File: src/rtl/uart_pkg.sv
// Shared definitions for the uart_tx arbiter slice.
package uart_pkg;

    localparam int UART_FRAME_BITS = 10;

    typedef enum logic [1:0] {
        IDLE       = 2'd0,
        ISSUE      = 2'd1,
        WAIT_START = 2'd2,
        WAIT_DONE  = 2'd3
    } arb_state_t;

endpackage

File: src/rtl/uart_tx_arbiter_if.sv
// Requester and transmitter signals of the uart_tx arbiter.
interface uart_tx_arbiter_if #(
    parameter int N_REQ = 2
);
    logic [N_REQ-1:0]   req_valid;
    logic [8*N_REQ-1:0] req_data;
    logic [N_REQ-1:0]   req_last;
    logic [N_REQ-1:0]   req_ready;
    logic               uart_write_en;
    logic [7:0]         uart_data;
    logic               uart_busy;
    logic [N_REQ-1:0]   grant;
    logic               lock_active;
    logic               timeout_pulse;

    modport master (
        output req_valid, req_data, req_last, uart_busy,
        input  req_ready, uart_write_en, uart_data,
        input  grant, lock_active, timeout_pulse
    );

    modport slave (
        input  req_valid, req_data, req_last, uart_busy,
        output req_ready, uart_write_en, uart_data,
        output grant, lock_active, timeout_pulse
    );
endinterface

File: src/rtl/rr_picker.sv
// Round-robin winner search starting just after the pointer.
module rr_picker #(
    parameter int N_REQ = 2,
    localparam int IW   = $clog2(N_REQ)
) (
    input  logic [N_REQ-1:0] req,
    input  logic [IW-1:0]    ptr,
    output logic [N_REQ-1:0] win,
    output logic [IW-1:0]    win_idx,
    output logic             any
);
    logic [IW-1:0] idx;

    // Scan farthest first so the nearest valid slot after ptr overwrites.
    always_comb begin
        win     = '0;
        win_idx = '0;
        any     = 1'b0;
        idx     = '0;
        for (int k = N_REQ; k >= 1; k--) begin
            idx = IW'((int'(ptr) + k) % N_REQ);
            if (req[idx]) begin
                win_idx = idx;
                any     = 1'b1;
            end
        end
        win[win_idx] = any;
    end
endmodule

File: src/rtl/uart_tx_arbiter.sv
// Round-robin byte arbiter in front of a single uart_tx, with message lock.
module uart_tx_arbiter
    import uart_pkg::*;
#(
    parameter int N_REQ        = 2,
    parameter int LOCK_TIMEOUT = 1024
) (
    input logic              clk,
    input logic              rst,
    uart_tx_arbiter_if.slave bus
);
    localparam int IW = $clog2(N_REQ);
    localparam int CW = (LOCK_TIMEOUT > 0) ? $clog2(LOCK_TIMEOUT + 1) : 1;

    arb_state_t       state, state_nx;
    logic [IW-1:0]    rr_ptr;
    logic             locked;
    logic [N_REQ-1:0] grant_q;
    logic [7:0]       data_q;
    logic [CW-1:0]    cnt;

    logic [N_REQ-1:0] elig, win;
    logic [IW-1:0]    win_idx;
    logic             any, accept, owner_valid, tmo;
    logic [7:0]       win_data;

    // While locked, grant_q doubles as the owner mask.
    assign elig        = locked ? (bus.req_valid & grant_q) : bus.req_valid;
    assign owner_valid = |(bus.req_valid & grant_q);
    assign win_data    = bus.req_data[{win_idx, 3'b000} +: 8];

    assign tmo = (LOCK_TIMEOUT != 0) && (state == IDLE) && locked
               && !owner_valid && (cnt == CW'(LOCK_TIMEOUT));

    rr_picker #(.N_REQ(N_REQ)) u_pick (
        .req     (elig),
        .ptr     (rr_ptr),
        .win     (win),
        .win_idx (win_idx),
        .any     (any)
    );

    always_comb begin
        state_nx          = state;
        accept            = 1'b0;
        bus.req_ready     = '0;
        bus.uart_write_en = 1'b0;
        unique case (state)
            IDLE: begin
                if (!bus.uart_busy && any) begin
                    accept        = 1'b1;
                    bus.req_ready = win;
                    state_nx      = ISSUE;
                end
            end
            ISSUE: begin
                bus.uart_write_en = 1'b1;
                state_nx          = WAIT_START;
            end
            WAIT_START: if (bus.uart_busy) state_nx = WAIT_DONE;
            WAIT_DONE:  if (!bus.uart_busy) state_nx = IDLE;
            default:    state_nx = IDLE;
        endcase
    end

    always_ff @(posedge clk or posedge rst) begin
        if (rst) begin
            state   <= IDLE;
            rr_ptr  <= IW'(N_REQ - 1);
            locked  <= 1'b0;
            grant_q <= '0;
            data_q  <= 8'h00;
            cnt     <= '0;
        end else begin
            state <= state_nx;
            if (accept) begin
                data_q  <= win_data;
                rr_ptr  <= win_idx;
                grant_q <= win;
                locked  <= !bus.req_last[win_idx];
                cnt     <= '0;
            end else if (tmo) begin
                locked  <= 1'b0;
                grant_q <= '0;
                cnt     <= '0;
            end else if (state == IDLE && locked) begin
                cnt <= owner_valid ? '0 : cnt + 1'b1;
            end else if (state == WAIT_DONE && !bus.uart_busy && !locked) begin
                grant_q <= '0;
            end
        end
    end

    assign bus.uart_data     = data_q;
    assign bus.grant         = grant_q;
    assign bus.lock_active   = locked;
    assign bus.timeout_pulse = tmo;
endmodule

File: src/flat_wrapper.sv
// flat-port wrapper written by rule: the top's interface ports become plain ports
module uart_tx_arbiter_flat import uart_pkg::*;
#(
    parameter int N_REQ        = 2,
    parameter int LOCK_TIMEOUT = 1024
)
  (clk, rst, bus_req_valid, bus_req_data, bus_req_last, bus_uart_busy, bus_req_ready, bus_uart_write_en, bus_uart_data, bus_grant, bus_lock_active, bus_timeout_pulse);
  uart_tx_arbiter_if #(.N_REQ(N_REQ)) bus_i ();
  input logic clk;
  input logic rst;
  input wire logic [$bits(bus_i.req_valid)-1:0] bus_req_valid;
  input wire logic [$bits(bus_i.req_data)-1:0] bus_req_data;
  input wire logic [$bits(bus_i.req_last)-1:0] bus_req_last;
  input wire logic [$bits(bus_i.uart_busy)-1:0] bus_uart_busy;
  output wire logic [$bits(bus_i.req_ready)-1:0] bus_req_ready;
  output wire logic [$bits(bus_i.uart_write_en)-1:0] bus_uart_write_en;
  output wire logic [$bits(bus_i.uart_data)-1:0] bus_uart_data;
  output wire logic [$bits(bus_i.grant)-1:0] bus_grant;
  output wire logic [$bits(bus_i.lock_active)-1:0] bus_lock_active;
  output wire logic [$bits(bus_i.timeout_pulse)-1:0] bus_timeout_pulse;
  assign bus_i.req_valid = bus_req_valid;
  assign bus_i.req_data = bus_req_data;
  assign bus_i.req_last = bus_req_last;
  assign bus_i.uart_busy = bus_uart_busy;
  assign bus_req_ready = bus_i.req_ready;
  assign bus_uart_write_en = bus_i.uart_write_en;
  assign bus_uart_data = bus_i.uart_data;
  assign bus_grant = bus_i.grant;
  assign bus_lock_active = bus_i.lock_active;
  assign bus_timeout_pulse = bus_i.timeout_pulse;
  uart_tx_arbiter #(.N_REQ(N_REQ), .LOCK_TIMEOUT(LOCK_TIMEOUT)) u_core (.clk(clk), .rst(rst), .bus(bus_i));
endmodule
File: config.mk
export PLATFORM = asap7
export DESIGN_NAME = uart_tx_arbiter_flat
export DESIGN_NICKNAME = d
export VERILOG_FILES = /design/src/rtl/uart_pkg.sv /design/src/rtl/uart_tx_arbiter_if.sv /design/src/rtl/rr_picker.sv /design/src/rtl/uart_tx_arbiter.sv /design/src/flat_wrapper.sv
export SDC_FILE = /design/constraint.sdc
export NUM_CORES = 1
export LEC_CHECK = 0
export BUFFER_PORTS_ARGS = -buffer_cell BUFx2_ASAP7_75t_R
export CORE_MARGIN = 1.5
export CORE_UTILIZATION = 40
export CORNER = TC
export CTS_CLUSTER_SIZE = 20
export DETAILED_ROUTE_END_ITERATION = 12
export PLACE_DENSITY = 0.7
export SETUP_SLACK_MARGIN = 15.0
export SLEW_MARGIN = 0
export SYNTH_ARGS = -nofsm -noshare
export SYNTH_HDL_FRONTEND = slang
export SYNTH_SLANG_ARGS = --single-unit
export TNS_END_PERCENT = 50
File: constraint.sdc
# times in ps, capacitances in fF
create_clock -name clk -period 255 [get_ports clk]
set_clock_uncertainty 15 [all_clocks]
set_input_delay 12.75 -clock clk [delete_from_list [all_inputs] [get_ports clk]]
set_output_delay 12.75 -clock clk [all_outputs]
set_load 0.5 [all_outputs]
==> results of run 1 <==
==> state kept, by name (all words and copies together), names as in the netlist <==
register	flops
u_core.rr_ptr	1
u_core.cnt	11
u_core.bus.grant	2
u_core.state	2
u_core.bus.uart_data	8
u_core.bus.lock_active	1
==> path summary, 6_finish.rpt <==
kind                                         startpoint                       to  slack (ps)  depth (start not counted)
max in group asynchronous                           rst            u_core.rr_ptr         143                          6
worst min register to register  u_core.bus.uart_data[2]  u_core.bus.uart_data[2]          53                          2
worst min-delay path                    bus_req_last[0]   u_core.bus.lock_active           1                          5
min in group asynchronous                           rst            u_core.cnt[0]           6                          5
worst max register to register          u_core.state[1]            u_core.cnt[6]         -30                          6
worst max-delay path                      u_core.cnt[4]        bus_timeout_pulse         -33                          4
==> cell type report <==
class	instances	area, um^2	share of cell area [%]
sequential	25	9.477	28.60
timing repair buffer	122	10.05	30.31
clock buffer	4	0.2916	0.8799
tap	50	1.458	4.399
tie	25	1.094	3.300
multi-input combinational	84	9.958	30.05
inverter	18	0.8165	2.464
==> timing repair <==
action	4_1_cts	5_1_grt
hold buffers	40	0
gates cloned	1	0
endpoints found under the setup margin	26	27
setup buffers	10	8
endpoints found under the hold margin	22	0
pin swaps	29	13
resized for setup	13	13
==> per-stage QoR <==
step	instance area [um^2]	worst slack [ps]	utilization, %
after detailed placement	27.32	-34.76	57.22
after global placement	27.32	-28.65	57.22
final	33.14	-33.24	69.40
after CTS	32.11	-30.77	67.24
after floorplan	21.43	-21.43	-
after global routing	33.14	-40.59	69.40
==> per-layer routing <==
metal	part of all wire, %	track usage [%]	vias to the layer above
M1	-	-	743
M2	31	13.35	1040
M3	51	14.66	154
M4	9.3	1.894	39
M5	7.8	3.253	2
M6	0	0	0
M7	0	0	-
==> kinds of logic (layout without fill, tap and decap cells) <==
logic type             count (synthesis)  after routing  synth area share [%]
AND/OR/NAND/NOR                       40             40                 18.16
AO/OA/AOI/OAI                         39             40                 24.19
flip-flops                            25             25                 46.66
buffers and inverters                 25            144                 7.538
XOR/XNOR                               4              4                 3.230
other                                  1             25                0.2154
==> report_power, final <==
| part | switching, W | leakage (nW) | internal (W) | total [W] |
|---|---|---|---|---|
| Combinational | 0.000151 | 23.1 | 0.000200 | 0.000351 |
| Sequential | 0.0000188 | 3.98 | 0.000152 | 0.000171 |
| Clock | 0.0000351 | 0.273 | 0.0000161 | 0.0000512 |
==> synthesized netlist by cell type (3+ instances only) <==
master / number / area share, %
DFFASRHQNx1: 25 / 47
AO22x1: 17 / 11
INVx1: 17 / 3.7
AND2x2: 8 / 3.4
AND3x1: 7 / 3.0
NOR2x1: 7 / 3.0
OAI21x1: 6 / 3.4
BUFx2: 4 / 1.4
NAND2x1: 4 / 1.7
OA21x2: 4 / 2.0
OR3x1: 4 / 1.7
AO32x1: 3 / 1.7
BUFx6f: 3 / 2.2
OA211x2: 3 / 1.7
OR4x1: 3 / 1.5
OR5x1: 3 / 1.7
XOR2x2: 3 / 2.4
==> worst reg2reg max path, stage delays in order (launching register included) <==
cell and delay, ps:
DFFASRHQNx1 71, NAND2x1 17, BUFx3 26, AO211x2 32, OR5x1 57, XOR2x2 39, AND2x2 19
==> qor.txt, run 1 <==
Chip Width: 10.13 um
Hold slack final: 0.9608 ps
Overall power: 0.0005729 W
Via count: 1978
RSZ-0062 raised after global routing: yes
Count of input and output buffers: 37
Commonest non-fill, non-tap cell in the layout: BUFx2
Wire length on M3: 296 um
Min-delay worst type: input pin to flip-flop
Critical path class: flip-flop to primary output
Total grt overflow: 0
Yosys warns: 1
Crit path top cell by count: AND4x1
Clock Tree Root: BUFx2
Max Slew Vio Count: 0
Clock Sinks: 25
Critical Path Start Type: flip-flop
Crit end category: primary output
Cts bufs inserted: 3
LEAKAGE: 27.32 nW
Routed WL: 579 um
Failing checks: negative setup slack
Starting utilization of the core area: 42.53%
Peak supply drop: 4457 uV
Fraction of layout cells with a size suffix above 1: 57.55%
Skew-Pair Late Insertion Delay: 50 ps
Gr usage total: 6.841%
DR pass1 iterations: 4
Via/cell ratio: 6.030
Core area: 47.75 um^2
Slowest library cell on the worst path: DFFASRHQNx1
Syn-to-layout area delta: 63.17%
Cell Chain, Critical Path: AND4x1, AND5x1, AND4x1, BUFx3
Worst-path clk slew: 42 ps
Largest net degree at the start of global routing: 15
Final ANT Viol Nets: 0
CP top delay family: simple AND/OR/NAND/NOR gates
IO Pins: 38
TNS Setup: -438.5 ps
Status: complete, but fails checks
HPWL Detailed: 366 um
Slew @ Worst Pin: 76.06 ps
Row Count: 25
Nets: 302
Worst EP required: 227 ps
#FFs+latches synth: 25
Commonest non-fill, non-tap cells in the layout: 77 x BUFx2, 41 x BUFx3, 25 x DFFASRHQNx1, 25 x TIEHIx1, 16 x INVx1
CP Max Fanout: 3
Inst Count DP: 265
Min Clock Period, post-route: 288.2 ps
Syn avg cell area: 0.1516 um^2
Max-capacitance violation count: 0
H-tree depth: 1
Post-Synthesis Cells: 134
Die area: 102.5 um^2
WL/cell: 1.765 um
Setup violations, final: 26
Worst Path Arrival: 260 ps
Power Density: 17290 nW/um^2
Chip height: 10.13 um
Fillers: 228
Max clock buf depth: 2
Worst path bufs/invs: 1
Register area share after synthesis: 46.66%
Gp weighted congestion: 0.5496
Max_slew headroom: 76.23%
Synthesized area: 20.31 um^2
Vias in the first global route: 1903
Drt first-iter violations: 23
Final worst-path cycle share: 113.0%
First-pass GRT wire length: 895 um
Asr flop ratio synth: 100.0%
DR WL M4: 54 um
Top FF cell, synth: DFFASRHQNx1
CP max stage delay: 73 ps
# DRC: 0
Routed M2 length: 182 um
Worst setup margin: -33.24 ps
Netlist cell types: 28
Fin. Hold Viols: 0
Achievable Freq: 3.469 GHz
Final Non-Filler Cells: 328
CTS tree: built
ANT cells: 0
(Power assumes the default switching activity.)
==> run 2, diff against run 1 <==
--- a/constraint.sdc
+++ b/constraint.sdc
@@ -4,3 +4,3 @@
 set_input_delay 12.75 -clock clk [delete_from_list [all_inputs] [get_ports clk]]
 set_output_delay 12.75 -clock clk [all_outputs]
-set_load 0.5 [all_outputs]
+set_load 2 [all_outputs]
==> qor.txt, run 2 (synthesis results as in run 1) <==
Clock Tree Root: BUFx2
WL/cell: 1.720 um (-2.6%)
Commonest non-fill, non-tap cells in the layout: 76 x BUFx2, 40 x BUFx3, 25 x DFFASRHQNx1, 25 x TIEHIx1, 17 x AO22x1
Gr usage total: 6.650% (-0.19 points)
Placed cell areas: 27.32 um^2 (unchanged)
Max-capacitance violation count: 0 (unchanged)
Skew-Pair Late Insertion Delay: 50 ps (about the same)
Drt first-iter violations: 9 (-61%)
Die area: 102.5 um^2 (unchanged)
Max Slew Vio Count: 0 (unchanged)
Max clock buf depth: 2 (unchanged)
Worst EP required: 275 ps (+47 ps)
Setup violations, final: 26 (unchanged)
Nets: 299 (-0.99%)
Largest net degree at the start of global routing: 15 (unchanged)
Worst reg2reg setup slack: -37 ps (-7 ps)
DR pass1 iterations: 2 (-2)
Chip Width: 10.13 um (unchanged)
Power Density: 17800 nW/um^2 (+3.0%)
Peak supply drop: 4185 uV (-6.1%)
Commonest non-fill, non-tap cell in the layout: BUFx2
Worst-path clk slew: 44 ps (about the same)
Slowest library cell on the worst path: DFFASRHQNx1
Crit end category: flip-flop
Critical path class: flip-flop to flip-flop
IO Pins: 38 (unchanged)
Row Count: 25 (unchanged)
Gp weighted congestion: 0.5496 (unchanged)
Flip-flop count of the largest register after layout: 11 (unchanged)
Via count: 1980 (+0.10%)
Starting utilization of the core area: 42.53% (unchanged)
CP Max Fanout: 4 (+1)
Min Clock Period, post-route: 291.8 ps (+3.536 ps)
Total grt overflow: 0 (unchanged)
Clock Sinks: 25 (unchanged)
HPWL Detailed: 366 um (unchanged)
Worst path bufs/invs: 1 (unchanged)
Core area: 47.75 um^2 (unchanged)
CP startpoint: u_core.bus.lock_active
Min-delay worst type: input pin to flip-flop
ANT cells: 0 (unchanged)
Hold EP: u_core.state[0]
Worst setup margin: -36.77 ps (-3.536 ps)
Hold Path Origin: bus_uart_busy
Hold slack final: 0.2266 ps (-0.7342 ps)
CTS tree: built
Worst Path Arrival: 311 ps (+51 ps)
Cts bufs inserted: 3 (unchanged)
Max_slew headroom: 76.50% (+0.27 points)
Final ANT Viol Nets: 0 (unchanged)
# DRC: 0 (unchanged)
Vias in the first global route: 1871 (-1.7%)
R2r endpoint: u_core.cnt[6]
Routed WL: 559 um (-3.5%)
H-tree depth: 1 (unchanged)
Failing checks: negative setup slack
LEAKAGE: 26.35 nW (-3.5%)
Reg2reg start: u_core.bus.lock_active
Final worst-path cycle share: 114.4% (+1.4 points)
Count of input and output buffers: 37 (unchanged)
Worst r2r path cells: 6 (unchanged)
Critical Path Start Type: flip-flop
Chip height: 10.13 um (unchanged)
Top reg by flops: u_core.cnt
Finished Cell Area: 32.78 um^2 (-1.1%)
Fraction of layout cells with a size suffix above 1: 54.55% (-3.0 points)
Slew @ Worst Pin: 75.20 ps (-0.8540 ps)
Status: complete, but fails checks
RSZ-0062 raised after global routing: yes
CP top delay family: simple AND/OR/NAND/NOR gates
Achievable Freq: 3.427 GHz (-1.2%)
Syn-to-layout area delta: 61.38%
CP max stage delay: 74 ps (about the same)
Fin. Hold Viols: 0 (unchanged)
Cell Chain, Critical Path: BUFx3, AND2x4, AO211x2, OR5x1, XOR2x2, AND2x2
First-pass GRT wire length: 877 um (-2.0%)
Cell count of the worst hold path: 4 (-1)
Via/cell ratio: 6.092 (+1.0%)
## run 2: cell count changes in the layout (fill, tap and decap cells not counted)
cell and change:
AO22x2 -7, BUFx4f -1, AO22x1 +7, INVx2 -1, BUFx3 -1, BUFx2 -1, INVx3 +1
## run 2: per-stage QoR
stage          TNS (ps)  instances  utilization [%]  setup WS [ps]  power [W]
2_1_floorplan    -164.7        158                -         -21.43  0.0003710
3_3_place_gp     -209.1        265            57.22         -28.65  0.0004599
3_5_place_dp     -321.1        265            57.22         -34.76  0.0004644
4_1_cts          -327.3        322            67.91         -38.27  0.0005672
5_1_grt          -543.7        325            68.64         -41.54  0.0006018
6_report         -402.0        325            68.64         -36.77  0.0005834
## run 2: area by class of cell
cell class | instances | area (um^2)
Fill cell | 233 | 14.97
Multi-Input combinational cell | 84 | 9.856
Timing Repair Buffer | 119 | 9.769
Sequential cell | 25 | 9.477
Tap cell | 50 | 1.458
Tie cell | 25 | 1.094
Inverter | 18 | 0.8311
Clock buffer | 4 | 0.2916
## run 2: worst max path at each step
stage / cells after the start / slack, ps / to
after floorplan: 5 / -21 / u_core.cnt[10]
after global placement: 5 / -29 / u_core.cnt[8]
after detailed placement: 5 / -35 / u_core.cnt[8]
after CTS: 6 / -38 / u_core.cnt[6]
after global routing: 6 / -42 / u_core.cnt[6]
final: 6 / -37 / u_core.cnt[6]
## run 2: worst register-to-register path, stage by stage, from the launching register on
cell and delay, ps:
DFFASRHQNx1 74, BUFx3 28, AND2x4 20, AO211x2 28
OR5x1 55, XOR2x2 38, AND2x2 19
## run 2: layer usage
| metal | wire (um) | track usage [%] | vias to the layer above |
|---|---|---|---|
| M1 | - | - | 737 |
| M2 | 172 | 13.24 | 1064 |
| M3 | 295 | 14.63 | 144 |
| M4 | 53 | 1.934 | 33 |
| M5 | 36 | 2.252 | 2 |
| M6 | 0 | 0 | 0 |
| M7 | 0 | 0 | - |
## run 2: timing repair
item                       CTS  global route
setup endpoints to repair   26            27
cloned                       1             0
pin swaps                   22            12
hold endpoints to repair    22             0
setup buffers               14             3
gates resized for setup     18             3
hold buffers                39             0
## run 2: report_power, final
group          leakage [nW]  internal (W)   total, W  switching [W]
clock                 0.273     0.0000161  0.0000505      0.0000344
combinational          22.1      0.000198   0.000363       0.000165
sequential             3.98      0.000152   0.000170      0.0000183
